## src/rtl/grid_line_clear_pkg.sv

```systemverilog
// grid_line_clear_pkg: playfield geometry, empty-cell code and line-clear FSM encoding
package grid_line_clear_pkg;
    localparam int GRID_COLS = 10;
    localparam int GRID_ROWS = 20;
    localparam logic [7:0] EMPTY_CELL = 8'h00;
    localparam logic [2:0] S_IDLE   = 3'd0;
    localparam logic [2:0] S_SC_RD  = 3'd1;
    localparam logic [2:0] S_SC_EV  = 3'd2;
    localparam logic [2:0] S_SH_RD  = 3'd3;
    localparam logic [2:0] S_SH_WR  = 3'd4;
    localparam logic [2:0] S_CLR_WR = 3'd5;
    localparam logic [2:0] S_DONE   = 3'd6;
endpackage

```

## src/rtl/grid_line_clear.sv

```systemverilog
// grid_line_clear: scans the playfield bottom-up and collapses full rows through Grid_Mem port A
module grid_line_clear #(
    parameter int GRID_COLS = grid_line_clear_pkg::GRID_COLS,
    parameter int GRID_ROWS = grid_line_clear_pkg::GRID_ROWS,
    parameter int ADDR_W    = 8,
    parameter int DATA_W    = 8
) (
    input  logic              clk,
    input  logic              reset,
    input  logic              start,
    output logic              busy,
    output logic              done,
    output logic [4:0]        lines_cleared,
    output logic [ADDR_W-1:0] grid_addr,
    output logic [DATA_W-1:0] grid_wdata,
    output logic              grid_we,
    input  logic [DATA_W-1:0] grid_rdata
);
    import grid_line_clear_pkg::*;
    localparam int RW = $clog2(GRID_ROWS);
    localparam int CW = $clog2(GRID_COLS);
    localparam logic [ADDR_W-1:0] ROW_STEP = ADDR_W'(GRID_COLS);
    logic [2:0]        state;
    logic [RW-1:0]     row, dst;
    logic [CW-1:0]     col;
    logic [ADDR_W-1:0] row_base, dst_base;
    logic              last_col, cell_empty;
    assign last_col   = col == CW'(GRID_COLS - 1);
    assign cell_empty = grid_rdata == DATA_W'(EMPTY_CELL);
    // row_base tracks row*GRID_COLS and dst_base tracks dst*GRID_COLS, so no multiplier is needed
    always_ff @(posedge clk or posedge reset) begin
        if (reset) begin
            state         <= S_IDLE;
            row           <= '0;
            dst           <= '0;
            col           <= '0;
            row_base      <= '0;
            dst_base      <= '0;
            lines_cleared <= '0;
        end else begin
            case (state)
                S_IDLE: if (start) begin
                    state         <= S_SC_RD;
                    row           <= RW'(GRID_ROWS - 1);
                    row_base      <= ADDR_W'((GRID_ROWS - 1) * GRID_COLS);
                    col           <= '0;
                    lines_cleared <= '0;
                end
                S_SC_RD: state <= S_SC_EV;
                S_SC_EV: if (cell_empty) begin
                    col <= '0;
                    if (row == '0) state <= S_DONE;
                    else begin
                        row      <= row - 1'b1;
                        row_base <= row_base - ROW_STEP;
                        state    <= S_SC_RD;
                    end
                end else if (!last_col) begin
                    col   <= col + 1'b1;
                    state <= S_SC_RD;
                end else begin
                    lines_cleared <= lines_cleared + 5'(lines_cleared != 5'd31);
                    dst           <= row;
                    dst_base      <= row_base;
                    col           <= '0;
                    state         <= row == '0 ? S_CLR_WR : S_SH_RD;
                end
                S_SH_RD: state <= S_SH_WR;
                S_SH_WR: if (!last_col) begin
                    col   <= col + 1'b1;
                    state <= S_SH_RD;
                end else begin
                    col      <= '0;
                    dst      <= dst - 1'b1;
                    dst_base <= dst_base - ROW_STEP;
                    state    <= dst > RW'(1) ? S_SH_RD : S_CLR_WR;
                end
                // the same row is re-scanned afterwards since a full row may have dropped into it
                S_CLR_WR: begin
                    col <= last_col ? '0 : col + 1'b1;
                    if (last_col) state <= S_SC_RD;
                end
                S_DONE:  state <= S_IDLE;
                default: state <= S_IDLE;
            endcase
        end
    end
    always_comb begin
        busy       = state != S_IDLE;
        done       = state == S_DONE;
        grid_we    = state == S_SH_WR || state == S_CLR_WR;
        grid_wdata = state == S_SH_WR ? grid_rdata : '0;
        grid_addr  = state == S_SC_RD  ? row_base + ADDR_W'(col) :
                     state == S_SH_RD  ? dst_base - ROW_STEP + ADDR_W'(col) :
                     state == S_SH_WR  ? dst_base + ADDR_W'(col) :
                     state == S_CLR_WR ? ADDR_W'(col) : '0;
    end
endmodule

```

## config.mk

```make
export PLATFORM = ihp-sg13g2
export DESIGN_NAME = grid_line_clear
export DESIGN_NICKNAME = d
export VERILOG_FILES = /design/src/rtl/grid_line_clear_pkg.sv /design/src/rtl/grid_line_clear.sv
export SDC_FILE = /design/constraint.sdc
export NUM_CORES = 1
export LEC_CHECK = 0
export BUFFER_PORTS_ARGS = -buffer_cell sg13g2_buf_2
export CORE_MARGIN = 24
export CORE_UTILIZATION = 50
export DETAILED_ROUTE_END_ITERATION = 10
export PLACE_DENSITY_LB_ADDON = 0.08
export SLEW_MARGIN = 10
export SYNTH_ARGS = -nofsm -noshare
export SYNTH_HDL_FRONTEND = slang
export SYNTH_SLANG_ARGS = --single-unit
export TNS_END_PERCENT = 20
```

## constraint.sdc

```tcl
create_clock -name clk -period 3.1 [get_ports clk]
set_clock_uncertainty 0.1 [all_clocks]
set_input_delay 0.31 -clock clk [delete_from_list [all_inputs] [get_ports clk]]
set_output_delay 0.31 -clock clk [all_outputs]
set_load 0.005 [all_outputs]
```

==> summary.txt, run 1 <==
max-capacitance violation count = 0
num rows = 26
largest net degree at the start of global routing = 9
DP Wirelength = 7930 µm
number of DRC markers in iteration 0 = 186
final WL = 10300 µm
Longest Clk Path Bufs = 2
Yosys reg bits = 37
cells along the critical path = buf_1, or2_1, nand3_1, nand4_1, a221oi_1, a22oi_1, and3_1, or4_1, buf_2
fraction of layout instances using a drive strength above 1 = 11.3%
GRT Total Usage = 6.66%
CORE AREA = 9910 µm²
CP max stage cell = a221oi_1
later-pin clock latency in the skew report = 0.23 ns
Die Area = 22200 µm²
Netlist Area Pre-Place = 5090 µm²
gpl congestion = 0.495
critical path's largest stage delay = 0.37 ns
HP Class = reg2reg
maximum clock rate = 426 MHz
Setup violations, final = 0
Util after Layout = 55.3%
critical path arrival = 1.94 ns
DP Area = 5330 µm²
Antenna Cells = 0
initial antenna violation count = 0
Post-CTS Setup Inserts = 0
Avg Inst Size Synth = 13.4 µm²
most instantiated cells after synthesis = o21ai_1, dfrbpq_1, nor2_1
post-CTS sizing = 0
die extent in y = 149 µm
sequential share of the synthesized area = 35.6%
DRC viols = 0
static leakage = 299 nW
Ys Warns = 1
wire per inst = 23.6 µm
Finished Cell Area = 5480 µm²
routed length on Metal4 = 207 µm
pins over their fanout limit = 0
Setup TNS = 0 ns
Fin. Hold Viols = 0
Starting Density = 51.4%
Post-Synthesis Cells = 381
DR WL Metal3 = 4280 µm
Synth Net Count = 392
first-pass GRT wire length = 16700 µm
RSZ-0062 raised after global routing = no
clock buffer count from CTS = 9
worst rel slew slack = 86.2%
Die W = 149 µm
Max H-tree Level = 3
vias in the first global route = 2731
Peak VDD IR = 0.00265 V
# port buffers = 34
fin. max-slew vios = 0
CP Launch Type = flop
most common cell in the netlist = o21ai_1
tapcell count = 0
Synth cell types = 32
crit end category = primary output
IO Pins = 35
status = finished clean
leading post-synthesis cells by cell area = dfrbpq_1, o21ai_1, and2_1, nor2_1, nand2_1
antenna-violating nets left = 0
grt total ovfl = 0
TritonCTS clock tree = done
Worst Path Buf+Inv = 2
Via Count = 2740
top layer in use = Metal4
post-synth top area cell = dfrbpq_1
clock period minus final worst setup slack = 2.35 ns
main flop type after synthesis = dfrbpq_1
Area Growth Syn to Fin = 7.66%
worst endpoint required time = 2.69 ns
Clock transition at path regs = 0.05 ns
crit-path max FO = 8
root buf cell = buf_4
drt pass-1 iters = 4
Metal2 Routed Length = 5780 µm
period utilisation layout = 75.8%
cts hold-fix bufs = 0
Num Clock Sinks = 37
nets@finish = 444
critical path's top delay family = simple AND/OR/NAND/NOR gates
vias per cell = 6.31
power consumption = 2.09 mW
crit path kind = reg2out
worst-margin pin slew = 0.347 ns
Pwr Density = 382 nW/µm²
top cell type's share of synthesized area = 35.6%
R2R setup slack = 1.24 ns
==> cell type report <==
type / instances / area (µm²)
inverters: 22 / 120
clock buffers: 9 / 131
multi-input cells: 299 / 2870
fillers: 583 / 4430
clock inverters: 3 / 16.3
flip-flops and latches: 37 / 1810
repair buffers: 64 / 526
==> routing by layer <==
metal	GRT usage, %	vias up
Metal5	0	-
Metal4	0	0
Metal2	18.0	1254
Metal1	-	1444
Metal3	9.63	42
==> power breakdown <==
part           internal [mW]  switching, mW
logic                  0.402          0.538
clock network          0.109          0.121
registers              0.820          0.104
==> worst register-to-register path, stage by stage (launching register included) <==
cell and delay (ns):
dfrbpq_1 0.24, buf_1 0.15, nor2_2 0.09, nand3_1 0.20
buf_1 0.18, a21o_1 0.23, buf_1 0.18, buf_1 0.17
o21ai_1 0.13, o21ai_1 0.07
==> through the flow <==
| step | worst slack, ns | hold WS [ns] | instances |
|---|---|---|---|
| after floorplan | 1.39 | 0.170 | 381 |
| after global placement | 1.08 | 0.193 | 422 |
| after detailed placement | 1.03 | 0.198 | 422 |
| after CTS | 0.773 | 0.211 | 434 |
| after global routing | 0.528 | 0.237 | 434 |
| final | 0.752 | 0.214 | 434 |
==> sequential cells by signal, summed over array words and instances (netlist names) <==
| signal | flops |
|---|---|
| row | 5 |
| row_base | 7 |
| dst | 5 |
| dst_base | 8 |
| col | 4 |
| lines_cleared | 5 |
| state | 3 |
==> cells in the final DEF (no fill, tap or decap), types with 2 or more instances in the layout <==
cell type,n
nand2b_1,9
nor2_2,3
nor2_1,37
dfrbpq_1,37
and2_1,30
nor2b_1,5
a21o_1,10
nand4_1,5
or2_1,6
nand2_1,30
a221oi_1,6
o21ai_1,59
a21oi_1,21
or3_1,2
nor3_1,16
inv_1,25
nor4_1,4
nand3_1,12
xor2_1,6
buf_2,34
and3_1,2
xnor2_1,15
buf_4,9
a22oi_1,16
buf_1,30
==> logic make-up after synthesis <==
logic type	synth area share, %
compound gates	21.9
mux	0.749
buf+inv	7.92
flops	35.6
xor+xnor	5.99
simple gates	27.8
==> final timing paths <==
check / endpoint / cells past startpoint / start
worst max-delay path: grid_addr[7] / 9 / dst_base[1]
worst min-delay path: lines_cleared[0] / 2 / lines_cleared[0]
worst max register to register: dst[4] / 9 / col[2]
worst min register to register: lines_cleared[0] / 2 / lines_cleared[0]
max in group asynchronous: dst_base[7] / 4 / reset
min in group asynchronous: lines_cleared[1] / 2 / reset
Note: power is estimated with default switching activity, not from simulation.
==> inputs of run 2 (changes only) <==
==> constraint.sdc (replaced) <==
create_clock -name clk -period 2.2 [get_ports clk]
set_clock_uncertainty 0.1 [all_clocks]
set_input_delay 0.22 -clock clk [delete_from_list [all_inputs] [get_ports clk]]
set_output_delay 0.22 -clock clk [all_outputs]
set_load 0.005 [all_outputs]
==> run 2 against run 1 <==
  * Via count rose by 3.2%
  * Worst setup slack lost 0.61 ns
  * Clock power rose by 38%
  * Sequential share of layout area is 0.50 points lower
  * Global-route usage increased by 0.26 points
==> summary.txt, run 2 (synthesis results as in run 1) <==
status = finished clean
Peak VDD IR = 0.00664 V (+150%)
Pint = 1.94 mW (+45%)
final WL = 10700 µm (+4.6%)
worst rel slew slack = 87.3% (+1.1 points)
critical path arrival = 1.74 ns (-0.20 ns)
Gate power share = 45.8% (+0.9 points)
wire per inst = 24.2 µm (+2.4%)
worst endpoint required time = 1.88 ns (-0.81 ns)
DP Wirelength = 8380 µm (+5.8%)
Reg2Reg Launch Point = state[0]
CP Launch Type = flop
crit-path max FO = 7 (-1)
initial antenna violation count = 0 (unchanged)
clock power share = 10.3% (-0.7 points)
Worst Path Buf+Inv = 2 (unchanged)
gpl congestion = 0.499 (+0.83%)
worst-margin pin slew = 0.318 ns (-0.0285 ns)
Die Area = 22200 µm² (unchanged)
Area Growth Syn to Fin = 9.30%
Util after Layout = 56.2% (+0.84 points)
CORE AREA = 9910 µm² (unchanged)
max-capacitance violation count = 0 (unchanged)
most common cell after layout, fill and taps aside = o21ai_1
# port buffers = 34 (unchanged)
number of DRC markers in iteration 0 = 233 (+25%)
Setup violations, final = 0 (unchanged)
HP Class = in2reg
num rows = 26 (unchanged)
cells along the critical path = buf_1, a22oi_1, o21ai_1, a21o_1, nand4_1, xnor2_1, and2_1, or4_1, buf_2
WHS Endpoint = state[0]
fraction of layout instances using a drive strength above 1 = 12.0% (+0.67 points)
first-pass GRT wire length = 17400 µm (+3.8%)
switching power = 1.14 mW (+49%)
critical path's top delay family = compound AO/OA/AOI/OAI gates
later-pin clock latency in the skew report = 0.23 ns (about the same)
FF-to-FF path depth = 7 (-2)
Max H-tree Level = 3 (unchanged)
critical path's largest stage delay = 0.26 ns (-0.11 ns)
fin. max-slew vios = 0 (unchanged)
R2R setup slack = 0.54 ns (-0.70 ns)
die extent in y = 149 µm (unchanged)
sequential share of power = 43.9% (-0.2 points)
vias per cell = 6.38 (+1.1%)
biggest regs = dst_base: 8 flops, row_base: 7 flops
cts hold-fix bufs = 0 (unchanged)
antenna-violating nets left = 0 (unchanged)
clock buffer count from CTS = 9 (unchanged)
crit end category = primary output
TritonCTS clock tree = done
IO Pins = 35 (unchanged)
GRT Total Usage = 6.92% (+0.26 points)
nets@finish = 453 (+2.0%)
Via Count = 2828 (+3.2%)
top layer in use = Metal4
static leakage = 292 nW (-2.5%)
maximum clock rate = 485 MHz
vias in the first global route = 2753 (+0.81%)
most frequent cells in the layout = o21ai_1, nor2_1, dfrbpq_1, buf_1, buf_2
Largest Register = dst_base
period utilisation layout = 93.7%
Setup TNS = 0 ns (unchanged)
Antenna Cells = 0 (unchanged)
grt total ovfl = 0 (unchanged)
max reg flops = 8 (unchanged)
Critical Path Stages = 9 (unchanged)
largest net degree at the start of global routing = 9 (unchanged)
Pwr Density = 553 nW/µm² (+45%)
DR WL Metal3 = 4380 µm (+2.4%)
crit path kind = reg2out
hold path start = start
clock period minus final worst setup slack = 2.06 ns
worst hold stages = 3 (+1)
CP max stage cell = dfrbpq_1
root buf cell = buf_4
DRC viols = 0 (unchanged)
FILL cells = 591 (+1.4%)
Starting Density = 51.4% (unchanged)
routed length on Metal4 = 292 µm (+41%)
Fin. Hold Viols = 0 (unchanged)
pins over their fanout limit = 0 (unchanged)
sw frac = 37.0% (+0.65 points)
tapcell count = 0 (unchanged)
Metal2 Routed Length = 6060 µm (+4.9%)
Critical R2R Capture = row_base[2]
Die W = 149 µm (unchanged)
Clock transition at path regs = 0.04 ns (about the same)
Longest Clk Path Bufs = 2 (unchanged)
drt pass-1 iters = 4 (unchanged)
Num Clock Sinks = 37 (unchanged)
run 2: cell count changes in the layout (fill, tap and decap cells not counted):
cell | before | now
buf_2 | 34 | 36
nor3_2 | 1 | 3
buf_1 | 30 | 37
nor3_1 | 16 | 14
run 2: timing repair:
action,in CTS,in global routing
setup buffers,0,5
setup endpoints to repair,0,4
resized for setup,0,3
run 2: final cells by class:
| cell class | count | area, µm² | area share, % |
|---|---|---|---|
| Sequential cell | 37 | 1810 | 32.6 |
| Clock inverter | 3 | 16.3 | 0.294 |
| Multi-Input combinational cell | 299 | 2890 | 51.9 |
| Timing Repair Buffer | 73 | 595 | 10.7 |
| Inverter | 22 | 120 | 2.15 |
| Clock buffer | 9 | 131 | 2.35 |
run 2: how the worst max path moves through the flow:
stage	from	to	slack [ns]
floorplan	dst_base[2]	grid_addr[7]	0.58
global placement	dst_base[1]	grid_addr[7]	0.34
detailed placement	dst_base[1]	grid_addr[7]	0.30
CTS	dst_base[1]	grid_addr[7]	0.009
global route	dst_base[1]	grid_addr[7]	-0.001
finish	col[2]	grid_addr[7]	0.14
run 2: through the flow:
| stage | total power [mW] | instance area [µm²] | worst slack (ns) | std cells | hold WS [ns] |
|---|---|---|---|---|---|
| global placement | 2.71 | 5360 | 0.336 | 426 | 0.196 |
| global route | 3.30 | 5560 | -0.000966 | 443 | 0.151 |
| finish | 3.08 | 5560 | 0.138 | 443 | 0.159 |
| floorplan | 2.43 | 5090 | 0.579 | 381 | 0.170 |
| detailed placement | 2.73 | 5360 | 0.300 | 426 | 0.185 |
| CTS | 3.06 | 5510 | 0.00948 | 438 | 0.142 |
run 2: per-layer routing:
metal | GRT usage [%] | vias to the layer above
Metal1 | - | 1467
Metal2 | 18.7 | 1299
Metal3 | 10.0 | 62
Metal4 | 0 | 0
Metal5 | 0 | -
run 2: power groups by stage:
stage / logic, mW / registers (mW) / clock network (mW)
global placement: 1.36 / 1.35 / 0
floorplan: 1.14 / 1.29 / 0
CTS: 1.39 / 1.35 / 0.326
detailed placement: 1.38 / 1.35 / 0
finish: 1.41 / 1.35 / 0.317
global route: 1.58 / 1.37 / 0.354
run 2: worst min-delay path, delay by kind of cell:
family	cells	cell delay, ns
compound gates	2	0.15
buf+inv	1	0.08
==> inputs of run 3 (changes only) <==
--- a/config.mk
+++ b/config.mk
@@ -7,7 +7,7 @@
 export LEC_CHECK = 0
 export BUFFER_PORTS_ARGS = -buffer_cell sg13g2_buf_2
 export CORE_MARGIN = 24
-export CORE_UTILIZATION = 50
+export CORE_UTILIZATION = 30
 export DETAILED_ROUTE_END_ITERATION = 10
 export PLACE_DENSITY_LB_ADDON = 0.08
 export SLEW_MARGIN = 10
==> run 3 against run 2 <==
  * Maximum frequency rose by 2.3%
  * First-iteration DRC count fell by 42%
  * Register-to-register slack got worse by 0.10 ns
  * Non-clock buffer count fell by 4
  * Critical endpoint unchanged
  * Total power fell by 2.0%
==> summary.txt, run 3 (synthesis results as in run 1) <==
GRT Total Usage = 5.12% (-1.8 points)
CP Launch Type = flop
crit end category = primary output
worst hold stages = 3 (unchanged)
top layer in use = Metal4
antenna-violating nets left = 0 (unchanged)
crit path kind = reg2out
period utilisation layout = 91.6% (-2.1 points)
FF-to-FF path depth = 7 (unchanged)
initial antenna violation count = 0 (unchanged)
Worst Path Buf+Inv = 3 (+1)
Via Count = 2777 (-1.8%)
Peak VDD IR = 0.0109 V (+65%)
Starting Density = 31.4% (-20 points)
Die Area = 31800 µm² (+43%)
first-pass GRT wire length = 18500 µm (+6.3%)
static leakage = 684 nW (+130%)
die extent in y = 178 µm (+20%)
number of DRC markers in iteration 0 = 136 (-42%)
drt pass-1 iters = 4 (unchanged)
Final WS setup = 0.184 ns (+0.0455 ns)
Longest Clk Path Bufs = 2 (unchanged)
Reg2Reg Launch Point = state[0]
power consumption = 3.01 mW (-2.0%)
cell count after placement = 425 (-0.23%)
num rows = 33 (+27%)
Fin. Hold Viols = 0 (unchanged)
critical path arrival = 1.70 ns (-0.04 ns)
worst-margin pin slew = 0.366 ns (+0.0481 ns)
Die W = 178 µm (+20%)
largest net degree at the start of global routing = 9 (unchanged)
Clock transition at path regs = 0.04 ns (about the same)
pins over their fanout limit = 0 (unchanged)
later-pin clock latency in the skew report = 0.23 ns (about the same)
critical path's largest stage delay = 0.22 ns (-0.04 ns)
Max H-tree Level = 3 (unchanged)
cts hold-fix bufs = 0 (unchanged)
IO Pins = 35 (unchanged)
WHS Endpoint = row[4]
Top cell by count, worst path = buf_2
final WL = 11700 µm (+9.0%)
fin. max-slew vios = 0 (unchanged)
fraction of layout instances using a drive strength above 1 = 13.0% (+1.0 points)
maximum clock rate = 496 MHz (+2.3%)
grt total ovfl = 0 (unchanged)
max reg flops = 8 (unchanged)
most frequent cells in the layout = o21ai_1, buf_2, nor2_1
max-capacitance violation count = 0 (unchanged)
status = finished clean
CORE AREA = 16200 µm² (+64%)
Place WS = 0.278 ns (-0.0216 ns)
nets@finish = 449 (-0.88%)
clock period minus final worst setup slack = 2.02 ns (-0.0455 ns)
vias in the first global route = 2852 (+3.6%)
DR WL Metal3 = 5290 µm (+21%)
Setup TNS = 0 ns (unchanged)
routed length on Metal4 = 95 µm (-67%)
worst rel slew slack = 85.4% (-1.9 points)
Pwr Density = 544 nW/µm² (-1.6%)
root buf cell = buf_4
clock buffer count from CTS = 9 (unchanged)
Finished Layout Cells = 439 (-0.90%)
biggest regs = dst_base: 8 flops, row_base: 7 flops
Area Growth Syn to Fin = 8.77%
DRC viols = 0 (unchanged)
R2R setup slack = 0.44 ns (-0.10 ns)
Num Clock Sinks = 37 (unchanged)
DP Wirelength = 9300 µm (+11%)
Setup violations, final = 0 (unchanged)
Metal2 Routed Length = 6310 µm (+4.1%)
Largest Register = dst_base
TritonCTS clock tree = done
cells along the critical path = buf_1, a21o_1, nand3_1, nand4_1, a221oi_1, buf_2, a22oi_1, and3_1, or4_1, buf_2
most common cell after layout, fill and taps aside = o21ai_1
HP Class = in2reg
crit-path max FO = 6 (-1)
worst endpoint required time = 1.88 ns (about the same)
RSZ-0062 raised after global routing = no
hold path start = start
# port buffers = 34 (unchanged)
Critical R2R Capture = row_base[7]
CP max stage cell = dfrbpq_1
gpl congestion = 0.454 (-9.0%)
critical path's top delay family = simple AND/OR/NAND/NOR gates
Antenna Cells = 0 (unchanged)
vias per cell = 6.33 (-0.91%)
tapcell count = 0 (unchanged)
wire per inst = 26.6 µm (+10%)
[run 3: area by class of cell]
type	count	area, µm²
Clock buffer	9	131
Clock inverter	3	16.3
Fill cell	1109	10700
Inverter	22	120
Multi-Input combinational cell	299	2880
Sequential cell	37	1820
Timing Repair Buffer	69	570
[run 3: worst max-delay path by stage]
stage / end / depth (start not counted) / startpoint / slack (ns)
6_report: grid_addr[7] / 10 / col[1] / 0.18
5_1_grt: grid_addr[7] / 9 / col[1] / 0.02
4_1_cts: grid_addr[7] / 9 / dst_base[1] / 0.02
3_5_place_dp: grid_addr[7] / 9 / dst_base[1] / 0.28
3_3_place_gp: row_base[7] / 8 / grid_rdata[6] / 0.31
2_1_floorplan: grid_addr[7] / 8 / dst_base[2] / 0.58
[run 3: what timing repair did]
action	4_1_cts	5_1_grt
hold endpoints to repair	0	0
endpoints found under the setup margin	0	4
gates resized for setup	0	5
setup buffers	0	2
[run 3: where the power goes]
part / internal (mW) / switching (mW)
Combinational: 0.585 / 0.778
Clock: 0.154 / 0.164
Sequential: 1.16 / 0.173
[run 3: worst reg2reg max path: stages (launching register included)]
cell and delay [ns]:
dfrbpq_1 0.23, nor3_1 0.24, nand2_2 0.22, o21ai_1 0.17
nand4_1 0.36, nor3_2 0.15, xnor2_1 0.12, nand2_1 0.06
[run 3: metrics by stage]
step           util [%]  hold slack (ns)  area (µm²)
6_report           34.1            0.159        5540
5_1_grt            34.1            0.150        5540
2_1_floorplan         -            0.170        5090
3_3_place_gp       33.0            0.191        5360
4_1_cts            33.9            0.148        5500
3_5_place_dp       33.0            0.191        5360
[run 3: per-layer routing]
layer   track usage (%)  up-vias
Metal5                0        -
Metal4                0        0
Metal3             8.39       24
Metal2             12.5     1299
Metal1                -     1454
